`config.mk`:
```
export PLATFORM = ihp-sg13g2
export DESIGN_NAME = pixel_write_queue_flat
export DESIGN_NICKNAME = d
export VERILOG_FILES = /design/src/rtl/pixel_write_queue_if.sv /design/src/rtl/pixel_write_queue.sv /design/src/flat_wrapper.sv
export SDC_FILE = /design/constraint.sdc
export NUM_CORES = 1
export LEC_CHECK = 0
export ABC_AREA = 1
export BUFFER_PORTS_ARGS = -buffer_cell sg13g2_buf_2
export CAP_MARGIN = 0
export CORE_ASPECT_RATIO = 0.75
export CORE_MARGIN = 20
export CORE_UTILIZATION = 54
export DETAILED_ROUTE_END_ITERATION = 8
export HOLD_SLACK_MARGIN = 0.15
export PLACE_DENSITY = 0.82
export SYNTH_ARGS = -nofsm -noshare
export SYNTH_HDL_FRONTEND = slang
export SYNTH_SLANG_ARGS = --single-unit
```
`constraint.sdc`:
```
create_clock -name Clck -period 1.4 [get_ports Clck]
set_input_delay 0.21 -clock Clck [delete_from_list [all_inputs] [get_ports Clck]]
set_output_delay 0.21 -clock Clck [all_outputs]
set_load 0.01 [all_outputs]
```
`src/rtl/pixel_write_queue_if.sv`:
```
// Painter-side and VGA-adapter-side signals of the pixel write queue.
// The master drives painter requests; the slave is the queue itself.
interface pixel_write_queue_if #(
  parameter int X_BITS     = 8,
  parameter int Y_BITS     = 7,
  parameter int COLOR_BITS = 3
);
  logic [X_BITS-1:0]     in_x;
  logic [Y_BITS-1:0]     in_y;
  logic [COLOR_BITS-1:0] in_color;
  logic                  in_enable;
  logic                  clear_req;
  logic [COLOR_BITS-1:0] clear_color;
  logic [X_BITS-1:0]     vga_x;
  logic [Y_BITS-1:0]     vga_y;
  logic [COLOR_BITS-1:0] vga_colour;
  logic                  vga_plot;
  logic                  busy;
  logic                  fifo_full;
  logic [7:0]            drop_count;

  modport master (
    output in_x, in_y, in_color, in_enable, clear_req, clear_color,
    input  vga_x, vga_y, vga_colour, vga_plot, busy, fifo_full, drop_count
  );

  modport slave (
    input  in_x, in_y, in_color, in_enable, clear_req, clear_color,
    output vga_x, vga_y, vga_colour, vga_plot, busy, fifo_full, drop_count
  );
endinterface

```
`src/rtl/pixel_write_queue.sv`:
```
// Turns painter enable edges into queued pixel writes and drains them to the
// VGA adapter one plot per cycle; a full-screen clear pre-empts draining.
module pixel_write_queue #(
  parameter int SCR_WIDTH  = 160,
  parameter int SCR_HEIGHT = 120,
  parameter int X_BITS     = 8,
  parameter int Y_BITS     = 7,
  parameter int COLOR_BITS = 3,
  parameter int DEPTH      = 8,
  parameter int ADDR_BITS  = 3
) (
  input logic               Clck,
  input logic               Reset,
  pixel_write_queue_if.slave pw
);
  localparam int ENTRY_W = X_BITS + Y_BITS + COLOR_BITS;
  localparam logic [X_BITS-1:0]    X_LIM    = X_BITS'(SCR_WIDTH);
  localparam logic [Y_BITS-1:0]    Y_LIM    = Y_BITS'(SCR_HEIGHT);
  localparam logic [X_BITS-1:0]    X_LAST   = X_BITS'(SCR_WIDTH - 1);
  localparam logic [Y_BITS-1:0]    Y_LAST   = Y_BITS'(SCR_HEIGHT - 1);
  localparam logic [ADDR_BITS:0]   FULL_CNT = (ADDR_BITS+1)'(DEPTH);

  typedef enum logic {NORMAL, CLEAR} state_t;

  state_t                state;
  logic [ENTRY_W-1:0]    mem [DEPTH];
  logic [ADDR_BITS-1:0]  wr_ptr, rd_ptr;
  logic [ADDR_BITS:0]    count;
  logic                  en_q;
  logic [X_BITS-1:0]     cx;
  logic [Y_BITS-1:0]     cy;
  logic [COLOR_BITS-1:0] clr_color;
  logic [7:0]            drops;
  logic [X_BITS-1:0]     vga_x_r;
  logic [Y_BITS-1:0]     vga_y_r;
  logic [COLOR_BITS-1:0] vga_colour_r;
  logic                  vga_plot_r;

  logic push_req, in_range, full, pop, push_ok, drop;

  assign push_req = pw.in_enable & ~en_q;
  assign in_range = (pw.in_x < X_LIM) && (pw.in_y < Y_LIM);
  assign full     = (count == FULL_CNT);
  // A pop frees the slot a same-cycle push needs, so full only blocks without one.
  assign pop      = (state == NORMAL) && (count != '0);
  assign push_ok  = push_req && in_range && (!full || pop);
  assign drop     = push_req && !push_ok;

  always_ff @(posedge Clck) begin
    if (push_ok) mem[wr_ptr] <= {pw.in_x, pw.in_y, pw.in_color};
  end

  always_ff @(posedge Clck or posedge Reset) begin
    if (Reset) begin
      state        <= NORMAL;
      wr_ptr       <= '0;
      rd_ptr       <= '0;
      count        <= '0;
      en_q         <= 1'b1;
      cx           <= '0;
      cy           <= '0;
      clr_color    <= '0;
      drops        <= '0;
      vga_x_r      <= '0;
      vga_y_r      <= '0;
      vga_colour_r <= '0;
      vga_plot_r   <= 1'b0;
    end else begin
      en_q       <= pw.in_enable;
      vga_plot_r <= 1'b0;
      if (push_ok) wr_ptr <= wr_ptr + 1'b1;
      if (drop && drops != 8'hFF) drops <= drops + 1'b1;
      unique case ({push_ok, pop})
        2'b10:   count <= count + 1'b1;
        2'b01:   count <= count - 1'b1;
        default: ;
      endcase

      unique case (state)
        NORMAL: begin
          if (pop) begin
            {vga_x_r, vga_y_r, vga_colour_r} <= mem[rd_ptr];
            vga_plot_r <= 1'b1;
            rd_ptr     <= rd_ptr + 1'b1;
          end
          if (pw.clear_req) begin
            state     <= CLEAR;
            clr_color <= pw.clear_color;
            cx        <= '0;
            cy        <= '0;
          end
        end
        CLEAR: begin
          vga_x_r      <= cx;
          vga_y_r      <= cy;
          vga_colour_r <= clr_color;
          vga_plot_r   <= 1'b1;
          // Row-major sweep; the last pixel hands control back to draining.
          if (cx == X_LAST) begin
            cx <= '0;
            if (cy == Y_LAST) state <= NORMAL;
            else              cy    <= cy + 1'b1;
          end else begin
            cx <= cx + 1'b1;
          end
        end
        default: state <= NORMAL;
      endcase
    end
  end

  assign pw.vga_x      = vga_x_r;
  assign pw.vga_y      = vga_y_r;
  assign pw.vga_colour = vga_colour_r;
  assign pw.vga_plot   = vga_plot_r;
  assign pw.busy       = (state == CLEAR) || (count != '0);
  assign pw.fifo_full  = full;
  assign pw.drop_count = drops;
endmodule

```
`src/flat_wrapper.sv`:
```
// flat-port wrapper written by rule: the top's interface ports become plain ports
module pixel_write_queue_flat 
#(
  parameter int SCR_WIDTH  = 160,
  parameter int SCR_HEIGHT = 120,
  parameter int X_BITS     = 8,
  parameter int Y_BITS     = 7,
  parameter int COLOR_BITS = 3,
  parameter int DEPTH      = 8,
  parameter int ADDR_BITS  = 3
)
  (Clck, Reset, pw_in_x, pw_in_y, pw_in_color, pw_in_enable, pw_clear_req, pw_clear_color, pw_vga_x, pw_vga_y, pw_vga_colour, pw_vga_plot, pw_busy, pw_fifo_full, pw_drop_count);
  pixel_write_queue_if #(.X_BITS(X_BITS), .Y_BITS(Y_BITS), .COLOR_BITS(COLOR_BITS)) pw_i ();
  input logic Clck;
  input logic Reset;
  input wire logic [$bits(pw_i.in_x)-1:0] pw_in_x;
  input wire logic [$bits(pw_i.in_y)-1:0] pw_in_y;
  input wire logic [$bits(pw_i.in_color)-1:0] pw_in_color;
  input wire logic [$bits(pw_i.in_enable)-1:0] pw_in_enable;
  input wire logic [$bits(pw_i.clear_req)-1:0] pw_clear_req;
  input wire logic [$bits(pw_i.clear_color)-1:0] pw_clear_color;
  output wire logic [$bits(pw_i.vga_x)-1:0] pw_vga_x;
  output wire logic [$bits(pw_i.vga_y)-1:0] pw_vga_y;
  output wire logic [$bits(pw_i.vga_colour)-1:0] pw_vga_colour;
  output wire logic [$bits(pw_i.vga_plot)-1:0] pw_vga_plot;
  output wire logic [$bits(pw_i.busy)-1:0] pw_busy;
  output wire logic [$bits(pw_i.fifo_full)-1:0] pw_fifo_full;
  output wire logic [$bits(pw_i.drop_count)-1:0] pw_drop_count;
  assign pw_i.in_x = pw_in_x;
  assign pw_i.in_y = pw_in_y;
  assign pw_i.in_color = pw_in_color;
  assign pw_i.in_enable = pw_in_enable;
  assign pw_i.clear_req = pw_clear_req;
  assign pw_i.clear_color = pw_clear_color;
  assign pw_vga_x = pw_i.vga_x;
  assign pw_vga_y = pw_i.vga_y;
  assign pw_vga_colour = pw_i.vga_colour;
  assign pw_vga_plot = pw_i.vga_plot;
  assign pw_busy = pw_i.busy;
  assign pw_fifo_full = pw_i.fifo_full;
  assign pw_drop_count = pw_i.drop_count;
  pixel_write_queue #(.SCR_WIDTH(SCR_WIDTH), .SCR_HEIGHT(SCR_HEIGHT), .X_BITS(X_BITS), .Y_BITS(Y_BITS), .COLOR_BITS(COLOR_BITS), .DEPTH(DEPTH), .ADDR_BITS(ADDR_BITS)) u_core (.Clck(Clck), .Reset(Reset), .pw(pw_i));
endmodule
```
### After elaboration in Yosys (flattened, before gate mapping)

Memory sizes are Yosys's and may differ from the RTL's.
Cells that the tools add are included.

* add/subtract/negate cells: 7
* order comparisons: 2
* equality and inequality tests: 10
* multiplexer cells: 22
* bitwise operators: 3
* reduce and logical (&&, ||, !) cells: 15

Operators with widths (count)
* one-hot mux 8 bit (2 select lines): 2
* two-way mux 7 bit: 4
* one-hot mux 7 bit (2 select lines): 2
* two-way mux 8 bit: 3
* adder 8 x 1 -> 8 bit, second input constant: 2
* equality test 8 bit, second input constant: 1
* < comparator 8 bit, second input constant: 1
* inequality test 8 bit, second input constant: 1
* one-hot mux 4 bit (2 select lines): 1
* adder 7 x 1 -> 7 bit, second input constant: 1
* equality test 7 bit, second input constant: 1
* < comparator 7 bit, second input constant: 1
* adder 3 x 1 -> 3 bit, second input constant: 2
* logical AND 1 bit: 6
* two-way mux 1 bit: 6
* inequality test 2 bit, second input constant: 3
* one-hot mux 3 bit (2 select lines): 1
* adder 4 x 1 -> 4 bit, second input constant: 1
* equality test 4 bit, second input constant: 1
* one-hot mux 1 bit (2 select lines): 2
* AND reduction 2 bit: 2
* nonzero test 4 bit: 1
* subtractor 4 x 1 -> 4 bit, second input constant: 1
* two-way mux 3 bit: 1
* other kinds (9): 12

* flip-flop bits (word level): 57
* memory bits (writable): 144
* input port bits: 25
* output and inout bits: 29
* word-level logic and storage cells: 73
* memories kept: 1

Memories
* u_core.mem: depth 8, bits a word 18, rd ports 1, clocked after Yosys merged registers in 0, wr ports 1, RTL line pixel_write_queue.sv:26 `logic [ENTRY_W-1:0] mem [DEPTH];`

### Longest topological paths before layout

Gate-level depths: netlist (run 1).

* depth in word-level cells: 7
* mapped depth: 13
* mapped depth without buffers: 12

### Least setup slack after synthesis (run 1)

No wires, ideal clock.

* kind: register to register
* start: register u_core.count[0]
* end: memory u_core.mem[3][10] (netlist name)
* library setup time: 0.125 ns
* arrival time: 1.049 ns
* data required time: 1.275 ns
* path slack: 0.226 ns
* stages on the path, launching flop included: 13
* path buffers: 2
* clock period less this slack: 1.174 ns
* path through: dfrbpq_1 > nor2_2 > nand2_2 > nor2_2 > nand2_1 > nor2b_2 > inv_4 > nor2_2 > nand2_2 > buf_8 > buf_16 > nand2_1 > o21ai_1

* cells in the longest elaborated chain, start to end: 6
* elaborated cells between the ends (all ways): 8
* those cells by class: eq/ne (1); mux (2); reduce/logical (5)

RTL lines
* start: declaration: RTL line pixel_write_queue.sv:28 `logic [ADDR_BITS:0] count;`
* start signal: assignment: RTL line pixel_write_queue.sv:74 `2'b10: count <= count + 1'b1;`
* start signal: assignment: RTL line pixel_write_queue.sv:75 `2'b01: count <= count - 1'b1;`
* equality test 4 bit: RTL line pixel_write_queue.sv:43 `assign full = (count == FULL_CNT);`
* via pw_fifo_full: RTL line flat_wrapper.sv:27 `output wire logic [$bits(pw_i.fifo_full)-1:0] pw_fifo_full;`
* logical NOT 1 bit: RTL line pixel_write_queue.sv:46 `assign push_ok = push_req && in_range && (!full || pop);`
* logical OR 1 bit: RTL line pixel_write_queue.sv:46
* logical AND 1 bit: RTL line pixel_write_queue.sv:46
* two-way mux 1 bit: RTL line pixel_write_queue.sv:50 `if (push_ok) mem[wr_ptr] <= {pw.in_x, pw.in_y, pw.in_color};`
* two-way mux 1 bit (implied by the code): RTL line pixel_write_queue.sv:50
* end: declaration: RTL line pixel_write_queue.sv:26

The timed path passes the listed nets, and every way through them passes these cells.

### Worst setup path in the final report (run 1)

* start: input pw_in_enable
* end: memory u_core.mem[6][6] (netlist name)

* cells in the longest elaborated chain, start to end: 5

RTL lines
* start: declaration: RTL line flat_wrapper.sv:19 `input wire logic [$bits(pw_i.in_enable)-1:0] pw_in_enable;`
* bitwise AND 1 bit: RTL line pixel_write_queue.sv:41 `assign push_req = pw.in_enable & ~en_q;`
* logical AND 1 bit (2 in series): RTL line pixel_write_queue.sv:46
* two-way mux 1 bit: RTL line pixel_write_queue.sv:50
* two-way mux 1 bit (implied by the code): RTL line pixel_write_queue.sv:50

Every way passes these cells.

==> impl_metrics.toml, run 1 <==
[die]
rows = 40
tap_cells = 0
die_area_sq_um = 48200
core-area_sq_um = 31200
ioPinCount = 54
die_w_um = 247
start_util = 0.555
die_height_um = 195

[sta]
finalHoldViolations = 0
fanout_violations = 0
rsz0062_at_grt = "false"
tightest_slew_ns = 0.343
slew_violations = 0
setup-violations-final = 0
slew-limit-headroom = 0.863
skew_ns = 0.00853
post-route-period-util = 0.955
min_period_ns = 1.34
fmax_mhz = 748
setup_tns_ns = 0

[placement]
globalplace.congestion = 0.499
place_area_sq_um = 19200
dp_hpwl_um = 24300
port_buffers = 53

[clock_tree]
cts_buffer_depth = 3
clock_sinks = 201
cts_tree = "done"
clkTransAtPathRegs_ns = 0.03
cts_made_buffers = 31
cts_root_buf = "buf_8"
cts_max_level = 2
insertion_delay_ns = 0.30

[setup_path]
crit_top_cell = "nand2_2"
path_cells = "dlygate4sd3_1, nand2_2, nor2_2, nand2_2, nor2b_2, inv_4, nor2_2, nand2_2, buf_4, buf_4, o21ai_1"
critPathKind = "input port to register"
crit_slowest_cell = "dlygate4sd3_1"
cp.required_ns = 1.56
cp_max_fo = 8
cp_data_arrival_time_ns = 1.49
crit_path_end_kind = "register"
max_stage_delay_ns = 0.37
start_kind = "input port"

[logic_synthesis]
netlist_area_sq_um = 17300
yosysWarnings = 1
syn_inst = 1012
postSynthAreaPerCell_sq_um = 17.1
yosys_register_bits = 201
yosysSeqAreaShare = 0.569
synthDistinctLibCells = 32

[final_layout]
area_growth_pct = 20.3
antenna_cells = 0
layout.nets = 1340
drive_above_1_share = 0.144
final_core_util = 0.668
finish.instance_area_sq_um = 20800

[routing]
vias = 7657
wl_metal3_um = 14800
wl_per_cell_um = 25.1
wl_um = 33000
drc = 0
firstDrtPassIters = 4
ant_nets = 0
routed_via_density = 5.81
dr_wl_metal4_um = 751
metal2Wirelength_um = 17500
routed.top_layer = "Metal5"
drt_iter0_drc = 368

[global_routing]
grt_pass1_vias = 7920
grt.total_usage = 0.0882
grt-ovfl-total = 0
grt_first_pass_wirelength_um = 51900
antenna_found_initial = 0
grt_start_max_net_pins = 9

[power_and_ir_drop]
power_uw = 18600
p_leak_uw = 0.804
power-per-cell-area_nw_per_um2 = 892
vdd_drop_max_uv = 20300

[flow_run]
maxCapViolCount = 0

[hold_path]
hold_path.class = "input port to async pin"

[run_status]
status = "finished clean"
## where the power goes
group / switching [uW] / internal (uW)
clock network: 1670 / 3250
registers: 738 / 10500
logic: 1270 / 1120
## state kept, by name (all words and copies together) (netlist names), 4 cells and up
register and cells:
u_core.count 4, u_core.cx 8, u_core.cy 7, u_core.mem 144, u_core.pw.drop_count 8, u_core.pw.vga_x 8
u_core.pw.vga_y 7
## timing repair
item                                    in CTS  in global routing
hold endpoints to repair                     6                  0
pin swaps                                    0                  5
gates resized for setup                      2                 16
endpoints found under the setup margin       1                 87
setup buffers                                0                  9
hold buffers                                 5                  0
## cell usage in the layout, fill, tap and decap left out
cell type and count:
nand2_1 217, dfrbpq_1 199, o21ai_1 183, tiehi 144
nand3_1 83, buf_2 73, buf_1 70, inv_1 53
nand2b_1 45, a21oi_1 40, nor2_1 34, buf_8 29
buf_16 29, nand2_2 18, buf_4 17, a221oi_1 16
xnor2_1 13, nor2_2 8, nor2b_1 6, a22oi_1 6
inv_2 5, dlygate4sd3_1 5, nor3_1 4, nor3_2 4
nor2b_2 3, mux2_1 3, inv_4 2, dfrbpq_2 2
and2_1 1, and3_1 1, nand4_1 1, a21o_1 1
xor2_1 1, nand3b_1 1
## cell families (layout without fill, tap and decap cells)
kind of cell | after synthesis | after routing | synth area share
and+or+nand+nor | 426 | 426 | 0.201
AOI/OAI and AO/OA | 246 | 246 | 0.135
DFF | 201 | 201 | 0.569
buffers and inverters | 121 | 283 | 0.0803
xor gates and xnor gates | 14 | 14 | 0.0117
muxes | 3 | 3 | 0.00314
other | 1 | 144 | 0.000419
## worst max-delay path, delay by kind of cell
kind | cells | cell delay [ns]
AO/OA/AOI/OAI | 1 | 0.10
buffers and inverters | 4 | 0.64
AND/OR/NAND/NOR | 6 | 0.54
## per-stage QoR
| stage | worst slack, ns | hold slack [ns] | instances |
|---|---|---|---|
| 2_1_floorplan | 0.226 | 0.261 | 1155 |
| 3_3_place_gp | 0.0682 | 0.274 | 1269 |
| 3_5_place_dp | 0.0400 | 0.279 | 1269 |
| 4_1_cts | 0.00895 | 0.197 | 1309 |
| 5_1_grt | 0.00366 | 0.196 | 1317 |
| 6_report | 0.0628 | 0.214 | 1317 |
## metal layers
layer,up-vias,track usage
Metal1,3992,-
Metal2,3524,0.213
Metal3,139,0.146
Metal4,2,0.000991
Metal5,-,0
## layout make-up
| cell class | instances | area (sq um) |
|---|---|---|
| Clock inverter | 1 | 5.44 |
| Tie cell | 144 | 1050 |
| Sequential cell | 201 | 9850 |
| Fill cell | 1412 | 10400 |
| Timing Repair Buffer | 189 | 2060 |
| Multi-Input combinational cell | 689 | 6100 |
| Inverter | 59 | 341 |
| Clock buffer | 34 | 1430 |
## path summary, 6_finish.rpt
kind | startpoint | to | slack (ns) | cells after the start
max in group asynchronous | Reset | u_core.count[2] | 0.78 | 4
max reg2reg | u_core.cx[0] | u_core.cy[4] | 0.11 | 10
min | Reset | u_core.rd_ptr[0] | 0.21 | 2
min reg2reg | u_core.mem[5][1] | u_core.mem[5][1] | 0.29 | 2
max | pw_in_enable | u_core.mem[6][6] | 0.06 | 11
min in group Clck | pw_in_y[1] | u_core.mem[2][4] | 0.22 | 3
## cell usage after synthesis, drive strengths merged
master	instances	area (sq um)
buf	62	1050
xor2	1	14.5
a22oi	6	65.1
tiehi	1	7.26
nor2	42	330
dfrbpq	201	9850
and3	1	12.7
nand3	83	753
inv	59	339
nor2b	9	88.9
a21oi	40	363
nand4	1	10.9
nand2b	45	408
a21o	1	12.7
and2	1	9.07
o21ai	183	1660
nand3b	1	12.7
a221oi	16	232
mux2	3	54.4
xnor2	13	189
nand2	235	1760
nor3	8	102
Note: power is estimated with default switching activity, not from simulation.
==> run 2, diff against run 1 <==
Settings changed: CORE_ASPECT_RATIO 0.75 to 2, PLACE_DENSITY 0.82 to 0.78.
==> run 2 against run 1 <==
  * Non-clock buffer count is 5 lower
  * Register-to-register slack worse by 0.02 ns
  * Count of clock-buffer cells in the layout unchanged
  * Maximum frequency rose by 2.1%
  * Clock power barely moved
  * First-iteration DRC count up 34%
  * Sequential power barely moved
  * Via count rose by 2.7%
  * Hold slack improved by 0.029 ns
  * Critical path depth is 2 lower
  * Routed wire length grew 1.1%
  * Highest routed layer unchanged
==> impl_metrics.toml, run 2 (synthesis gave the netlist of run 1 again) <==
[sta]
setup_tns_ns = 0
tightest_slew_ns = 0.249
finalHoldViolations = 0
skew_ns = 0.00957
post-route-period-util = 0.935
slew-limit-headroom = 0.901
setup-violations-final = 0
fmax_mhz = 764
rsz0062_at_grt = "true"
fanout_violations = 0
min_period_ns = 1.31
slew_violations = 0

[hold_path]
hold_path.class = "input port to register"
whs_path_depth = 3
hp-start = "pw_in_x[2]"
hold_end = "u_core.mem[0][12]"

[placement]
dp_hpwl_um = 24900
globalplace.congestion = 0.528
port_buffers = 53
place_area_sq_um = 19100
place_inst = 1264

[global_routing]
grt.total_usage = 0.0918
antenna_found_initial = 0
grt-ovfl-total = 0
grt_first_pass_wirelength_um = 51900
grt_start_max_net_pins = 9
grt_pass1_vias = 7522

[power_and_ir_drop]
vdd_drop_max_uv = 32100
p_leak_uw = 0.803
power-per-cell-area_nw_per_um2 = 896
power_uw = 18500

[clock_tree]
clock_sinks = 201
cts_tree = "done"
cts_buffer_depth = 3
cts_root_buf = "buf_8"
cts_max_level = 2
cts_made_buffers = 31
insertion_delay_ns = 0.30
clkTransAtPathRegs_ns = 0.03

[setup_path]
crit_path_end_kind = "register"
critPathKind = "register to register"
cp_max_fo = 7
r2r_cells = 9
cp_data_arrival_time_ns = 1.48
r2r_setup_slack_ns = 0.09
worst_r2r_endpoint = "u_core.pw.vga_x[3]"
r2r-start = "u_core.rd_ptr[1]"
cp.required_ns = 1.57
start_kind = "register"

[final_layout]
filler_cell_count = 1572
antenna_cells = 0
area_growth_pct = 19.4
instances_no_fill = 1312
layout.nets = 1335
largest-register = "u_core.mem"
largest_reg_flops = 144
finish.instance_area_sq_um = 20700
layout_common_cells = "218 x nand2_1, 199 x dfrbpq_1, 183 x o21ai_1"
final_common_cell = "nand2_1"
drive_above_1_share = 0.149

[routing]
metal2Wirelength_um = 19400
drt_iter0_drc = 492
wl_metal3_um = 12200
routed_via_density = 6.00
ant_nets = 0
firstDrtPassIters = 5
drc = 0
vias = 7866
dr_wl_metal4_um = 1710
wl_um = 33400
wl_per_cell_um = 25.4

[die]
rows = 66
die_height_um = 293
ioPinCount = 54
die_w_um = 167
start_util = 0.550
core-area_sq_um = 31500
die_area_sq_um = 48900
tap_cells = 0

[flow_run]
maxCapViolCount = 0

[run_status]
status = "finished clean"
run 2: worst max path at each step:
stage	startpoint	to	slack, ns	cells after the start
floorplan	u_core.count[0]	u_core.mem[3][10]	0.23	12
global placement	pw_in_x[6]	u_core.mem[2][6]	-0.01	9
detailed placement	pw_in_x[6]	u_core.mem[2][6]	-0.02	9
CTS	u_core.count[0]	u_core.mem[2][4]	0.03	11
global route	u_core.count[0]	u_core.mem[5][7]	-0.003	11
finish	u_core.rd_ptr[1]	u_core.pw.vga_x[3]	0.09	9
run 2: where the power goes:
group / total [uW] / switching (uW) / internal [uW]
logic: 2330 / 1240 / 1090
clock network: 4930 / 1680 / 3250
registers: 11300 / 728 / 10500
run 2: worst max-delay path, stage by stage (launching register included):
cell	delay, ns
dfrbpq_1	0.20
inv_1	0.05
nor2_1	0.12
buf_2	0.15
buf_2	0.14
buf_1	0.13
a21oi_1	0.11
nand3_1	0.06
nand3_1	0.15
nand3_1	0.08
run 2: per-stage QoR:
| stage | hold WS (ns) | worst slack (ns) | util |
|---|---|---|---|
| 2_1_floorplan | 0.261 | 0.226 | - |
| 3_3_place_gp | 0.274 | -0.00990 | 0.605 |
| 3_5_place_dp | 0.279 | -0.0165 | 0.605 |
| 4_1_cts | 0.204 | 0.0326 | 0.654 |
| 5_1_grt | 0.235 | -0.00296 | 0.657 |
| 6_report | 0.243 | 0.0904 | 0.657 |
run 2: repair_timing:
| item | 4_1_cts | 5_1_grt |
|---|---|---|
| hold buffers | 6 | 0 |
| setup buffers | 0 | 7 |
| resized for setup | 0 | 9 |
| endpoints found under the hold margin | 7 | 0 |
| setup endpoints to repair | 0 | 98 |
run 2: layer usage:
layer | global-route usage | share of wire
Metal4 | 0.00299 | 0.051
Metal3 | 0.117 | 0.36
Metal5 | 0 | 0.0013
Metal2 | 0.267 | 0.58
run 2: area by class of cell:
type	instances	area, sq um	area share
clock buffer	34	1430	0.0693
clock inverter	1	5.44	0.000263
multi-input combinational	689	6090	0.294
tie	144	1050	0.0505
sequential	201	9850	0.476
inverter	59	341	0.0165
timing repair buffer	184	1920	0.0927
==> run 3, diff against run 2 <==
Settings changed: ABC_AREA 1 to default.
==> run 3 against run 2 <==
  * Synthesized cell count down 32%
  * Largest cell class unchanged
  * Maximum frequency is 0.79% lower
  * Critical path type is now register to primary output
  * Global-route usage down 1.0 points
  * Clock skew rose by 0.00074 ns
  * Clock power barely moved
==> impl_metrics.toml, run 3 <==
[setup_path]
cp_data_arrival_time_ns = 1.11
critPathKind = "register to primary output"
worst_r2r_endpoint = "u_core.pw.drop_count[6]"
r2r_cells = 7
cp_max_fo = 7
start_kind = "register"
crit_path_end_kind = "primary output"
cp-endpoint = "pw_busy"
r2r_setup_slack_ns = 0.09
r2r-start = "u_core.count[0]"
cp-startpoint = "u_core.count[2]"
cp.required_ns = 1.19

[global_routing]
grt_first_pass_wirelength_um = 45400
grt-ovfl-total = 0
grt_pass1_vias = 6234
grt_start_max_net_pins = 9
grt.total_usage = 0.0814
antenna_found_initial = 0

[clock_tree]
clock_sinks = 201
insertion_delay_ns = 0.30
cts_buffer_depth = 3
clkTransAtPathRegs_ns = 0.03
cts_tree = "done"
cts_max_level = 2
cts_made_buffers = 31
cts_root_buf = "buf_8"

[sta]
finalHoldViolations = 0
setup-violations-final = 0
fin_ws_ns = 0.0799
slew-limit-headroom = 0.873
min_period_ns = 1.32
whs_ns = 0.176
skew_ns = 0.0103
post-route-period-util = 0.943
fanout_violations = 0
fmax_mhz = 758
tightest_slew_ns = 0.318
slew_violations = 0

[routing]
vias = 5926
drt_iter0_drc = 292
ant_nets = 0
routed_via_density = 6.11
wl_per_cell_um = 30.0
firstDrtPassIters = 4
drc = 0
wl_um = 29100

[final_layout]
drive_above_1_share = 0.170
layout.nets = 993
filler_cell_count = 1398
antenna_cells = 0
area_growth_pct = 18.8
largest_reg_flops = 144
layout_common_cells = "201 x dfrbpq_1, 144 x tiehi, 135 x mux2_1"
largest-register = "u_core.mem"
instances_no_fill = 970
final_common_cell = "dfrbpq_1"
final_core_util = 0.653

[die]
start_util = 0.549
die_area_sq_um = 48800
die_w_um = 167
core-area_sq_um = 31500
rows = 66
tap_cells = 0
ioPinCount = 54
die_height_um = 293

[placement]
pre_cts_slack_ns = -0.0120
place_inst = 928
port_buffers = 53
dp_hpwl_um = 22200
globalplace.congestion = 0.527

[flow_run]
maxCapViolCount = 0

[logic_synthesis]
yosysMostFrequentCell = "dfrbpq_1"
ys.flop_type = "dfrbpq_1"
synthDistinctLibCells = 36
yosysSeqAreaShare = 0.569
postSynthAreaPerCell_sq_um = 25.0
synthTopCellsByArea = "dfrbpq_1 57%, mux2_1 14%, mux4_1 7.9%"
yosysWarnings = 1
yosys_register_bits = 201
syn_inst = 693
netlist_area_sq_um = 17300
synth_top_area_frac = 0.569
synth.largest_area_cell = "dfrbpq_1"
synth.top_cells.by_count = "201 x dfrbpq_1, 135 x mux2_1, 38 x o21ai_1, 36 x mux4_1, 32 x a21oi_1"

[power_and_ir_drop]
power_uw = 20500
power-per-cell-area_nw_per_um2 = 995
vdd_drop_max_uv = 27300
p_leak_uw = 0.845

[hold_path]
hp-start = "pw_in_color[2]"
hold_path.class = "input port to register"

[run_status]
status = "finished clean"
[run 3: changes by cell type in the layout (fill, tap and decap cells not counted), sizes merged, moves of 41 or more]
cell | before | now
o21ai | 183 | 38
inv | 60 | 11
nand2 | 235 | 17
nand2b | 45 | 4
nand3 | 83 | 21
mux2 | 3 | 151
[run 3: what timing repair did]
action | 4_1_cts | 5_1_grt
endpoints found under the setup margin | 1 | 45
cloned | 0 | 0
endpoints found under the hold margin | 5 | 0
pin swaps | 0 | 4
setup buffers | 0 | 2
hold buffers | 5 | 0
resized for setup | 2 | 4
[run 3: cell type report]
type,count,area [sq um],share of cell area
Multi-Input combinational cell,409,6340,0.309
Inverter,10,56.2,0.00274
Sequential cell,201,9850,0.479
Tie cell,144,1050,0.0508
Timing Repair Buffer,171,1830,0.0890
Clock inverter,1,5.44,0.000265
Clock buffer,34,1430,0.0697
[run 3: how the worst min path moves through the flow]
| stage | endpoint | slack [ns] | cells past startpoint |
|---|---|---|---|
| after floorplan | u_core.en_q | 0.26 | 1 |
| after global placement | u_core.pw.drop_count[3] | 0.28 | 1 |
| after detailed placement | u_core.cy[6] | 0.30 | 1 |
| after global routing | u_core.mem[2][5] | 0.16 | 2 |
| after CTS | u_core.mem[1][2] | 0.16 | 2 |
| final | u_core.mem[5][2] | 0.18 | 2 |
[run 3: where the power goes]
part | switching [uW] | internal (uW)
clock | 1650 | 3250
combinational | 1340 | 2280
sequential | 986 | 11000
[run 3: through the flow]
stage | area (sq um) | setup TNS (ns)
2_1_floorplan | 18300 | 0
3_3_place_gp | 19000 | -0.115
3_5_place_dp | 19000 | -0.0352
4_1_cts | 20500 | 0
5_1_grt | 20600 | -0.00231
6_report | 20600 | 0
[run 3: critical path: stages (launching register included)]
cell and delay [ns]:
dfrbpq_1 0.18, buf_1 0.14, nor4_2 0.18, and2_2 0.19
inv_1 0.05, buf_2 0.08
[run 3: routing by layer]
layer,wire length (um),track usage,vias up
Metal3,10900,0.104,131
Metal2,17000,0.232,2669
Metal5,1,0,-
Metal4,1180,0.00644,2
Metal1,-,-,3124
[run 3: cell families (layout without fill, tap and decap cells)]
kind of cell    Yosys count  count (layout)  synth area share
flops                   201             201             0.569
mux                     187             187             0.239
simple gates            119             119            0.0654
compound gates           89              89            0.0490
buf+inv                  82             216            0.0650
xor+xnor                 14              14            0.0117
other cells               1             144          0.000419
